File: config.mk
export PLATFORM = asap7
export DESIGN_NAME = prbg_detect_logger_flat
export DESIGN_NICKNAME = d
export VERILOG_FILES = /design/src/rtl/prbg_detect_logger_if.sv /design/src/rtl/prbg_detect_logger.sv /design/src/flat_wrapper.sv
export SDC_FILE = /design/constraint.sdc
export NUM_CORES = 1
export LEC_CHECK = 0
export BUFFER_PORTS_ARGS = -buffer_cell BUFx2_ASAP7_75t_R
export CAP_MARGIN = 5
export CELL_PAD_IN_SITES_DETAIL_PLACEMENT = 1
export CELL_PAD_IN_SITES_GLOBAL_PLACEMENT = 2
export CORE_MARGIN = 1
export CORE_UTILIZATION = 40
export CORNER = BC
export DETAILED_ROUTE_END_ITERATION = 6
export MAX_ROUTING_LAYER = M5
export PLACE_DENSITY = 0.94
export SYNTH_ARGS = -nofsm -noshare
export SYNTH_HDL_FRONTEND = slang
export SYNTH_SLANG_ARGS = --single-unit
export TNS_END_PERCENT = 100
File: constraint.sdc
# times in ps, capacitances in fF
create_clock -name clk -period 400 [get_ports clk]
set_input_delay 40 -clock clk [delete_from_list [all_inputs] [get_ports clk]]
set_output_delay 40 -clock clk [all_outputs]
set_load 10 [all_outputs]
File: src/rtl/prbg_detect_logger_if.sv
// Readout port of the detection logger: FWFT head data plus pop request.
interface prbg_detect_logger_if #(
  parameter int TS_W = 8
);
  logic            rd_en;
  logic            rd_valid;
  logic [TS_W-1:0] rd_time;
  logic [2:0]      rd_sym;

  modport master (output rd_en, input rd_valid, input rd_time, input rd_sym);
  modport slave  (input rd_en, output rd_valid, output rd_time, output rd_sym);
endinterface

File: src/rtl/prbg_detect_logger.sv
// Timestamps rising edges of the PRBG detector output and queues (time, symbol)
// pairs in a first-word-fall-through FIFO, with count, gap and overflow status.
module prbg_detect_logger #(
  parameter int TS_W  = 8,
  parameter int CNT_W = 6,
  parameter int DEPTH = 4
) (
  input  logic                   clk,
  input  logic                   res,
  input  logic                   en,
  input  logic                   detect_in,
  input  logic [2:0]             shift_in,
  prbg_detect_logger_if.slave    rd,
  output logic [CNT_W-1:0]       det_count,
  output logic [CNT_W-1:0]       last_gap,
  output logic [$clog2(DEPTH):0] fifo_level,
  output logic                   overflow
);
  localparam int AW = $clog2(DEPTH);
  localparam int LW = AW + 1;
  localparam logic [CNT_W-1:0] CNT_MAX  = {CNT_W{1'b1}};
  localparam logic [LW-1:0]    LVL_FULL = LW'(DEPTH);

  logic [TS_W-1:0]  ts_r;
  logic             prev_det_r;
  logic [CNT_W-1:0] gap_cnt_r;
  logic [CNT_W-1:0] det_count_r;
  logic [CNT_W-1:0] last_gap_r;
  logic             seen_first_r;
  logic             overflow_r;
  logic             rd_valid_r;
  logic [LW-1:0]    level_r;
  logic [AW-1:0]    wr_ptr_r;
  logic [AW-1:0]    rd_ptr_r;
  logic [TS_W-1:0]  mem_time_r [DEPTH];
  logic [2:0]       mem_sym_r  [DEPTH];

  logic             event_s;
  logic             pop_s;
  logic             full_s;
  logic             push_s;
  logic             drop_s;
  logic [LW-1:0]    level_nxt_s;

  // Event detection and FIFO push/pop arbitration; a full FIFO still accepts a push alongside a pop.
  always_comb begin
    event_s     = en & detect_in & ~prev_det_r;
    pop_s       = rd.rd_en & rd_valid_r;
    full_s      = (level_r == LVL_FULL);
    push_s      = event_s & (~full_s | pop_s);
    drop_s      = event_s & full_s & ~pop_s;
    level_nxt_s = level_r;
    if (push_s && !pop_s) begin
      level_nxt_s = level_r + LW'(1);
    end else if (pop_s && !push_s) begin
      level_nxt_s = level_r - LW'(1);
    end else begin
      level_nxt_s = level_r;
    end
  end

  // Head entry falls straight through from storage; zeros while empty.
  always_comb begin
    rd.rd_valid = rd_valid_r;
    if (rd_valid_r) begin
      rd.rd_time = mem_time_r[rd_ptr_r];
      rd.rd_sym  = mem_sym_r[rd_ptr_r];
    end else begin
      rd.rd_time = {TS_W{1'b0}};
      rd.rd_sym  = 3'b000;
    end
  end

  // Timestamp, edge history, counters and FIFO control state.
  always_ff @(posedge clk) begin
    if (res) begin
      ts_r         <= {TS_W{1'b0}};
      prev_det_r   <= 1'b0;
      gap_cnt_r    <= {CNT_W{1'b0}};
      det_count_r  <= {CNT_W{1'b0}};
      last_gap_r   <= {CNT_W{1'b0}};
      seen_first_r <= 1'b0;
      overflow_r   <= 1'b0;
      rd_valid_r   <= 1'b0;
      level_r      <= {LW{1'b0}};
      wr_ptr_r     <= {AW{1'b0}};
      rd_ptr_r     <= {AW{1'b0}};
    end else begin
      ts_r       <= ts_r + TS_W'(1);
      prev_det_r <= detect_in;
      if (event_s) begin
        gap_cnt_r    <= CNT_W'(1);
        seen_first_r <= 1'b1;
        if (seen_first_r) begin
          last_gap_r <= gap_cnt_r;
        end
        if (det_count_r != CNT_MAX) begin
          det_count_r <= det_count_r + CNT_W'(1);
        end
      end else if (gap_cnt_r != CNT_MAX) begin
        gap_cnt_r <= gap_cnt_r + CNT_W'(1);
      end
      if (drop_s) begin
        overflow_r <= 1'b1;
      end
      if (push_s) begin
        wr_ptr_r <= wr_ptr_r + AW'(1);
      end
      if (pop_s) begin
        rd_ptr_r <= rd_ptr_r + AW'(1);
      end
      level_r    <= level_nxt_s;
      rd_valid_r <= (level_nxt_s != {LW{1'b0}});
    end
  end

  // FIFO storage; contents behind the pointers are don't-care so no reset is needed.
  always_ff @(posedge clk) begin
    if (push_s) begin
      mem_time_r[wr_ptr_r] <= ts_r;
      mem_sym_r[wr_ptr_r]  <= shift_in;
    end
  end

  assign det_count  = det_count_r;
  assign last_gap   = last_gap_r;
  assign fifo_level = level_r;
  assign overflow   = overflow_r;
endmodule

File: src/flat_wrapper.sv
// flat-port wrapper written by rule: the top's interface ports become plain ports
module prbg_detect_logger_flat 
#(
  parameter int TS_W  = 8,
  parameter int CNT_W = 6,
  parameter int DEPTH = 4
)
  (clk, res, en, detect_in, shift_in, det_count, last_gap, fifo_level, overflow, rd_rd_en, rd_rd_valid, rd_rd_time, rd_rd_sym);
  prbg_detect_logger_if #(.TS_W(TS_W)) rd_i ();
  input  logic clk;
  input  logic res;
  input  logic en;
  input  logic detect_in;
  input  logic [2:0] shift_in;
  output logic [CNT_W-1:0] det_count;
  output logic [CNT_W-1:0] last_gap;
  output logic [$clog2(DEPTH):0] fifo_level;
  output logic overflow;
  input wire logic [$bits(rd_i.rd_en)-1:0] rd_rd_en;
  output wire logic [$bits(rd_i.rd_valid)-1:0] rd_rd_valid;
  output wire logic [$bits(rd_i.rd_time)-1:0] rd_rd_time;
  output wire logic [$bits(rd_i.rd_sym)-1:0] rd_rd_sym;
  assign rd_i.rd_en = rd_rd_en;
  assign rd_rd_valid = rd_i.rd_valid;
  assign rd_rd_time = rd_i.rd_time;
  assign rd_rd_sym = rd_i.rd_sym;
  prbg_detect_logger #(.TS_W(TS_W), .CNT_W(CNT_W), .DEPTH(DEPTH)) u_core (.clk(clk), .res(res), .en(en), .detect_in(detect_in), .shift_in(shift_in), .rd(rd_i), .det_count(det_count), .last_gap(last_gap), .fifo_level(fifo_level), .overflow(overflow));
endmodule
==> results.ini, run 1 <==
[setup_path]
cp.arrival_ps=260
cp_max_fo=24
path_class=flip-flop to output port
timing.critical_path.required_ps=360
r2r_start=u_core.rd.rd_valid
cp-end-kind=output port
startpoint_type=flip-flop

[routing]
first_iter_violations=81
drc=0
drtAntennaViolNets=0
avgViaCountPerCell=6.35
wire_per_inst_um=1.73
wl_um=912
via_count=3348
first_pass_iters=3

[sta]
slew_violations=0
finalSetupViolCount=0
rsz0062_at_grt=false
whs_ps=4.02
fin_crit_sh_pct=75.0
worst_slack_ps=99.9
finClkSkew_ps=2.54
worstMarginPinSlew_ps=149
fin_crit_ps=300
relSlewSlack_pct=53.5
clock.fmax_ghz=3.33
hold_viol=0
tns_ps=0

[synth]
syn_area_per_cell_um2=0.131
syn-cell-area_um2=54.2
synth_nets=422
yosysSeqAreaShare_pct=44.6
ys_types=32
ys_ff_latch=83
netlist_instances=414
yosysWarnings=1

[power_and_ir_drop]
p_clk_share_pct=19.8
p_int_w=0.000640
total_leakage_power_nw=36.7
combPwrFrac_pct=30.7
power_density_nw_per_um2=15900
seqPwrFrac_pct=49.5
p_switching_w=0.000296
peakVddDrop_mv=3.72
swShare_pct=31.6

[run_status]
status=finished, final reports clean

[placed_design]
port_buffers=35
dp_slack_ps=147
place.gp.congestion=0.557
dpl-instance-area_um2=57.3
hpwl_um=652

[clock_network]
htree_levels=3
cts_root_buf=BUFx4
clk_pin_slew_worst_paths_ps=18
clk_latency_ps=47
cts_resized=0
cts.sinks=83
cts_hold_buf=0
clockBufferDepth=2
cts_tree=done
cts_setup_buffers=0
cts_buffers=9

[die]
dieArea_um2=186
die_y_um=13.6
die-width_um=13.6
start_util_pct=41.2
num_rows=42
core_region_area_um2=132
io_pins=36

[finish]
nets=447
layout_commonest_cell=DFFHQNx1
multi_input_area_um2=25.5
antenna_cells=0
layout-drive-gt1-share_pct=37.2
n_fill_cell=834
layout_common_cells=DFFHQNx1, NAND2x1, INVx1
syn_to_final_growth_pct=8.47
design_area_um2=58.8
seq_area_um2=24.2
utilization_pct=44.7

[job]
cap_violations=0

[hold_path]
hp-start=res
hp-class=input pin to flip-flop

[global_routing]
grt_max_degree=31
track_usage_pct=8.43
grt_first_pass_wirelength_um=1510
overflow=0
grt_pass1_vias=3269

[cell type report]
| class | instances | share of cell area, % |
|---|---|---|
| Clock buffer | 14 | 2.48 |
| Clock inverter | 1 | 0.124 |
| Inverter | 54 | 4.07 |
| Multi-Input combinational cell | 255 | 43.4 |
| Sequential cell | 83 | 41.2 |
| Tap cell | 84 | 4.17 |
| Timing Repair Buffer | 36 | 4.59 |
[cell families (layout without fill, tap and decap cells)]
logic type,after synthesis,after routing,synth area share [%]
flops,83,83,44.6
xor+xnor,8,8,2.39
simple gates,147,147,24.5
compound gates,100,100,20.2
buf+inv,76,105,8.26
[worst paths after layout]
check             depth (start not counted)                 endpoint  slack, ps
setup / recovery                          5            rd_rd_time[1]        100
hold / removal                            2      u_core.seen_first_r          4
hold reg to reg                           1      u_core.seen_first_r         40
setup reg to reg                          5  u_core.mem_time_r[0][2]        148
[flip-flops by register name, summed over array words and instances (netlist names), named ones only]
name / flops
u_core.ts_r: 8
u_core.overflow: 1
u_core.seen_first_r: 1
u_core.last_gap: 6
u_core.rd_ptr_r: 2
u_core.rd.rd_valid: 1
u_core.mem_time_r: 32
u_core.wr_ptr_r: 2
u_core.prev_det_r: 1
u_core.mem_sym_r: 12
u_core.det_count: 6
u_core.gap_cnt_r: 6
u_core.fifo_level: 3
[synthesized netlist by cell type]
library cell   n  area (um^2)
NAND3x1        1        0.160
OR2x2          5        0.437
OR4x1          6        0.612
AO211x2        1        0.233
BUFx12f        1        0.262
BUFx6f         3        0.437
AOI21x1        3        0.350
AND4x1         2        0.204
NAND2x1       77         6.74
DFFHQNx1      83         24.2
AND2x2        15         1.31
XNOR2x1        1        0.175
NAND2x2        1        0.146
OR3x1         13         1.14
NOR3x1         1        0.160
AND3x1        15         1.31
OA211x2       30         3.50
BUFx2         13        0.948
OR4x2          1        0.117
INVx3          1       0.0729
BUFx3          5        0.437
XNOR2x2        4        0.642
OAI21x1        3        0.350
AOI211x1       1        0.175
OR5x1          2        0.233
NOR2x1         8        0.700
OA22x2         1        0.146
INVx1         53         2.32
AO21x1         9        0.787
OA21x2        51         5.21
OA31x2         1        0.219
XOR2x2         3        0.481
[per-stage QoR]
step                instances  total power, W
finish                    527        0.000936
global route              527        0.000965
CTS                       527        0.000942
detailed placement        512        0.000764
global placement          512        0.000760
floorplan                 414        0.000728
[power groups by stage]
stage | sequential (W) | clock (W) | combinational, W
global placement | 0.000475 | 0 | 0.000285
floorplan | 0.000467 | 0 | 0.000260
finish | 0.000463 | 0.000185 | 0.000288
global route | 0.000467 | 0.000199 | 0.000300
CTS | 0.000464 | 0.000189 | 0.000289
detailed placement | 0.000476 | 0 | 0.000288
[metal layers]
layer | global-route usage [%] | wire length [um] | part of all wire [%]
M2 | 14.9 | 411 | 45
M3 | 12.4 | 428 | 47
M4 | 1.84 | 44 | 4.8
M5 | 2.54 | 28 | 3.1
M6 | - | 0 | 0
M7 | - | 0 | 0
[critical path: stages, from the launching register on]
cell and delay, ps:
DFFHQNx1 90, BUFx6f 33, NAND2x1 8, OA211x2 26
OA21x2 17, BUFx2 24
No activity file was read; power rests on OpenSTA's default activity.
==> run 2, diff against run 1 <==
- CORE_UTILIZATION: 40 -> 36
- PLACE_DENSITY: 0.94 -> 0.9
- clock period: 400 -> 250 ps (I/O delays scaled with it)
==> run 2 against run 1 <==
  * Utilization decreased by 3.8 points
  * Global-route usage decreased by 0.68 points
  * Wire length increased by 3.6%
  * Count of clock-buffer cells in the layout increased by 1
  * First-iteration DRC count decreased by 1.2%
  * Combinational power increased by 64%
  * Clock skew increased by 0.24 ps
  * Flip-flop and latch count unchanged
  * Critical endpoint is now rd_rd_time[4]
  * Sequential power increased by 59%
  * Die area increased by 9.4%
  * Critical path depth unchanged
==> results.ini, run 2 (synthesis results as in run 1) <==
[placed_design]
hpwl_um=659
dp_cells=524
port_buffers=35
dp_slack_ps=37.6
place.gp.congestion=0.550

[sta]
relSlewSlack_pct=72.6
hold_viol=0
worst_slack_ps=13.0
tns_ps=0
fin_crit_sh_pct=94.8
finClkSkew_ps=2.78
finalSetupViolCount=0
clock.fmax_ghz=4.22
slew_violations=0
rsz0062_at_grt=false
fin_crit_ps=237
worstMarginPinSlew_ps=87.8

[clock_network]
clk_pin_slew_worst_paths_ps=19
cts.sinks=83
clockBufferDepth=2
clk_latency_ps=47
cts_root_buf=BUFx4
cts_tree=done
htree_levels=3
cts_setup_buffers=0
cts_buffers=9

[finish]
instances_no_fill=546
layout_commonest_cell=DFFHQNx1
seq_area_um2=24.2
n_fill_cell=905
top_register=u_core.mem_time_r
multi_input_area_um2=25.5
reg_top3=u_core.mem_time_r: 32 flops, u_core.mem_sym_r: 12 flops, u_core.ts_r: 8 flops
layout-drive-gt1-share_pct=39.0
antenna_cells=0
layout_common_cells=DFFHQNx1, NAND2x1, INVx1
syn_to_final_growth_pct=11.9
largest_reg_flops=32
nets=459

[power_and_ir_drop]
power_density_nw_per_um2=26400
total_leakage_power_nw=38.3
peakVddDrop_mv=4.30

[global_routing]
grt_pass1_vias=3462
overflow=0
grt_max_degree=45
track_usage_pct=7.75
grt_first_pass_wirelength_um=1580

[setup_path]
r2r_start=u_core.rd.rd_valid
startpoint_type=flip-flop
rr_worst_depth=7
timing.critical_path.required_ps=225
path_class=flip-flop to output port
r2r_setup_slack_ps=41
cp_max_fo=44
cp-end-kind=output port
cp.arrival_ps=212
worst_r2r_endpoint=u_core.mem_sym_r[2][0]

[hold_path]
min_to=u_core.fifo_level[0]
hold_depth=4
hp-start=res
hp-class=input pin to flip-flop

[routing]
drtAntennaViolNets=0
via_count=3354
drc=0
avgViaCountPerCell=6.14
wire_per_inst_um=1.73
first_pass_iters=2
first_iter_violations=80
wl_um=945

[die]
core_region_area_um2=148
die_y_um=14.3
dieArea_um2=204
start_util_pct=36.6
io_pins=36
num_rows=45
die-width_um=14.3

[run_status]
status=finished, final reports clean

[job]
cap_violations=0

run 2: cell types whose count changed in the layout (fill, tap and decap cells not counted), sizes merged:
cell  before  now
BUF       50   63
run 2: area by class of cell:
type                    count  share of cell area (%)
repair buffers             48                    6.03
well taps                  90                    4.33
multi-input cells         255                    42.1
inverters                  54                    3.94
flip-flops and latches     83                    39.9
clock inverters             1                   0.120
clock buffers              15                    3.58
run 2: through the flow:
step | total power (W) | cell area, um^2 | util [%] | hold slack, ps
after floorplan | 0.00116 | 54.2 | - | 19.7
after global placement | 0.00122 | 58.0 | 39.1 | 39.9
after detailed placement | 0.00123 | 58.0 | 39.1 | 40.0
after CTS | 0.00161 | 60.7 | 40.9 | 1.92
after global routing | 0.00165 | 60.7 | 40.9 | 0.926
final | 0.00160 | 60.7 | 40.9 | 3.71
run 2: where the power goes:
group / internal (W) / switching, W
clock network: 0.000223 / 0.000172
logic: 0.000238 / 0.000234
registers: 0.000660 / 0.0000753
total: 0.00112 / 0.000482
run 2: layer usage:
metal  wire [um]  global-route usage, %
M2           419                   13.1
M3           462                   12.1
M4            36                   1.38
M5            28                   2.45
M6             0                      -
M7             0                      -
run 2: worst max-delay path, stage by stage (launching register included):
cell and delay [ps]:
DFFHQNx1 41, BUFx6f 23, NAND2x1 10, OA211x2 28, OA21x2 17, BUFx2 25
run 2: timing repair:
action	CTS	global route
hold buffers	6	0
gates resized for setup	0	0
hold endpoints to repair	14	0
run 2: worst max path at each step:
stage / startpoint / endpoint / slack, ps
CTS: flip-flop / rd_rd_time[3] / 19
detailed placement: u_core.rd.rd_valid / u_core.mem_sym_r[2][1] / 38
floorplan: u_core.fifo_level[0] / u_core.rd.rd_valid / 58
finish: flip-flop / rd_rd_time[4] / 13
global route: flip-flop / rd_rd_time[4] / 4
global placement: u_core.rd.rd_valid / u_core.mem_sym_r[2][0] / 39
==> run 3, diff against run 2 <==
- CTS_BUF_LIST: not set -> BUFx8_ASAP7_75t_R BUFx16f_ASAP7_75t_R
==> run 3 against run 2 <==
  * Register-to-register slack about the same
  * Final area rose by 0.12%
  * Global-route usage is 0.088 points lower
  * Die area unchanged
  * Total power rose by 2.7%
  * Sequential power barely moved
  * Critical path type unchanged
  * Largest cell class unchanged
  * Largest power group unchanged
  * Highest routed layer unchanged
==> results.ini, run 3 (synthesis results as in run 1) <==
[run_status]
status=finished, final reports clean

[finish]
largest_reg_flops=32
top_register=u_core.mem_time_r
utilization_pct=41.0
antenna_cells=0
instances_no_fill=542
nets=455
layout_common_cells=DFFHQNx1, NAND2x1, INVx1
design_area_um2=60.7
layout_commonest_cell=DFFHQNx1
layout-drive-gt1-share_pct=38.5
n_fill_cell=891
syn_to_final_growth_pct=12.0
reg_top3=u_core.mem_time_r: 32 flops, u_core.mem_sym_r: 12 flops, u_core.ts_r: 8 flops

[setup_path]
r2r_setup_slack_ps=41
cp-end-kind=output port
cp_max_fo=44
r2r_start=u_core.rd.rd_valid
timing.critical_path.required_ps=225
path_class=flip-flop to output port
startpoint_type=flip-flop
worst_r2r_endpoint=u_core.mem_sym_r[2][0]
cpPeakStageDelay_ps=39
cp.arrival_ps=203
cp_cell_sequence=BUFx6f, NAND2x1, OA211x2, OA21x2, BUFx2
cpMaxStageDelayCell=DFFHQNx1
rr_worst_depth=7

[die]
core_region_area_um2=148
die_y_um=14.3
io_pins=36
dieArea_um2=204
num_rows=45
die-width_um=14.3
start_util_pct=36.6

[clock_network]
cts_hold_buf=2
cts_root_buf=BUFx8
cts_tree=done
htree_levels=3
clk_latency_ps=41
clockBufferDepth=2
cts.sinks=83
cts_setup_buffers=0
cts_buffers=9
cts_resized=0
clk_pin_slew_worst_paths_ps=13

[placed_design]
hpwl_um=659
dp_cells=524
place.gp.congestion=0.550
dpl-instance-area_um2=58.0
port_buffers=35

[routing]
wl_m3_um=452
wl_um=935
drtAntennaViolNets=0
avgViaCountPerCell=6.30
drt-m2-wl_um=419
first_pass_iters=4
drc=0
first_iter_violations=88
m4_wirelength_um=37
wire_per_inst_um=1.73
via_count=3413

[power_and_ir_drop]
power_density_nw_per_um2=27100
p_switching_w=0.000489
seqPwrFrac_pct=44.9
peakVddDrop_mv=4.40
p_clk_share_pct=26.6
combPwrFrac_pct=28.6
total_leakage_power_nw=38.5
p_int_w=0.00116
swShare_pct=29.7

[global_routing]
grt_max_degree=45
grt_first_pass_wirelength_um=1560
track_usage_pct=7.66
overflow=0
grt_pass1_vias=3417

[job]
cap_violations=0

[hold_path]
hp-start=shift_in[0]
min_to=u_core.mem_sym_r[1][0]
hold_depth=2
hp-class=input pin to flip-flop

[sta]
finClkSkew_ps=2.19
rsz0062_at_grt=false
relSlewSlack_pct=72.5
clock.fmax_ghz=4.38
finalSetupViolCount=0
hold_viol=0
fin_crit_ps=228
slew_violations=0
tns_ps=0
worstMarginPinSlew_ps=87.9
whs_ps=2.35
fin_crit_sh_pct=91.4

==> run 3: cell types whose count changed in the layout (fill, tap and decap cells not counted), moves of 2 or more <==
cell | before | now
BUFx2 | 41 | 37
INVx2 | 0 | 2
BUFx4f | 3 | 0
BUFx12 | 2 | 0
BUFx4 | 9 | 0
BUFx8 | 0 | 12
==> run 3: cell type report <==
class / count / area, um^2 / area share (%)
Tap cell: 90 / 2.62 / 4.32
Timing Repair Buffer: 44 / 3.37 / 5.55
Sequential cell: 83 / 24.2 / 39.9
Clock buffer: 13 / 2.42 / 3.99
Multi-Input combinational cell: 255 / 25.5 / 42.0
Clock inverter: 3 / 0.190 / 0.312
Inverter: 54 / 2.39 / 3.94
==> run 3: metrics by stage <==
| stage | total power [W] | worst slack (ps) |
|---|---|---|
| floorplan | 0.00116 | 57.5 |
| global placement | 0.00122 | 39.5 |
| detailed placement | 0.00123 | 37.6 |
| CTS | 0.00166 | 28.1 |
| global route | 0.00169 | 14.6 |
| finish | 0.00165 | 21.6 |
==> run 3: critical path, delay by kind of cell (launching register included) <==
| family | cells | cell delay, ps |
|---|---|---|
| AND/OR/NAND/NOR | 1 | 10 |
| AO/OA/AOI/OAI | 2 | 45 |
| buffers and inverters | 2 | 47 |
| flip-flops | 1 | 39 |
==> run 3: worst max path at each step <==
stage                          from                endpoint  slack, ps  cells past startpoint
6_report                  flip-flop           rd_rd_time[4]         22                      5
3_5_place_dp     u_core.rd.rd_valid  u_core.mem_sym_r[2][1]         38                      7
2_1_floorplan  u_core.fifo_level[0]      u_core.rd.rd_valid         58                      5
3_3_place_gp     u_core.rd.rd_valid  u_core.mem_sym_r[2][0]         39                      7
5_1_grt                   flip-flop           rd_rd_time[4]         15                      5
4_1_cts                   flip-flop           rd_rd_time[3]         28                      5
==> run 3: layer usage <==
layer  global-route usage [%]  share of wire, %
M3                       11.8                48
M6                          -                 0
M4                       1.72               4.0
M2                       12.9                45
M5                       2.27               2.8
M7                          -                 0
==> run 3: power groups by stage <==
stage,clock network [W],logic (W),registers (W)
3_3_place_gp,0,0.000467,0.000753
4_1_cts,0.000443,0.000474,0.000739
6_report,0.000437,0.000471,0.000738
3_5_place_dp,0,0.000471,0.000755
2_1_floorplan,0,0.000416,0.000748
5_1_grt,0.000457,0.000491,0.000744
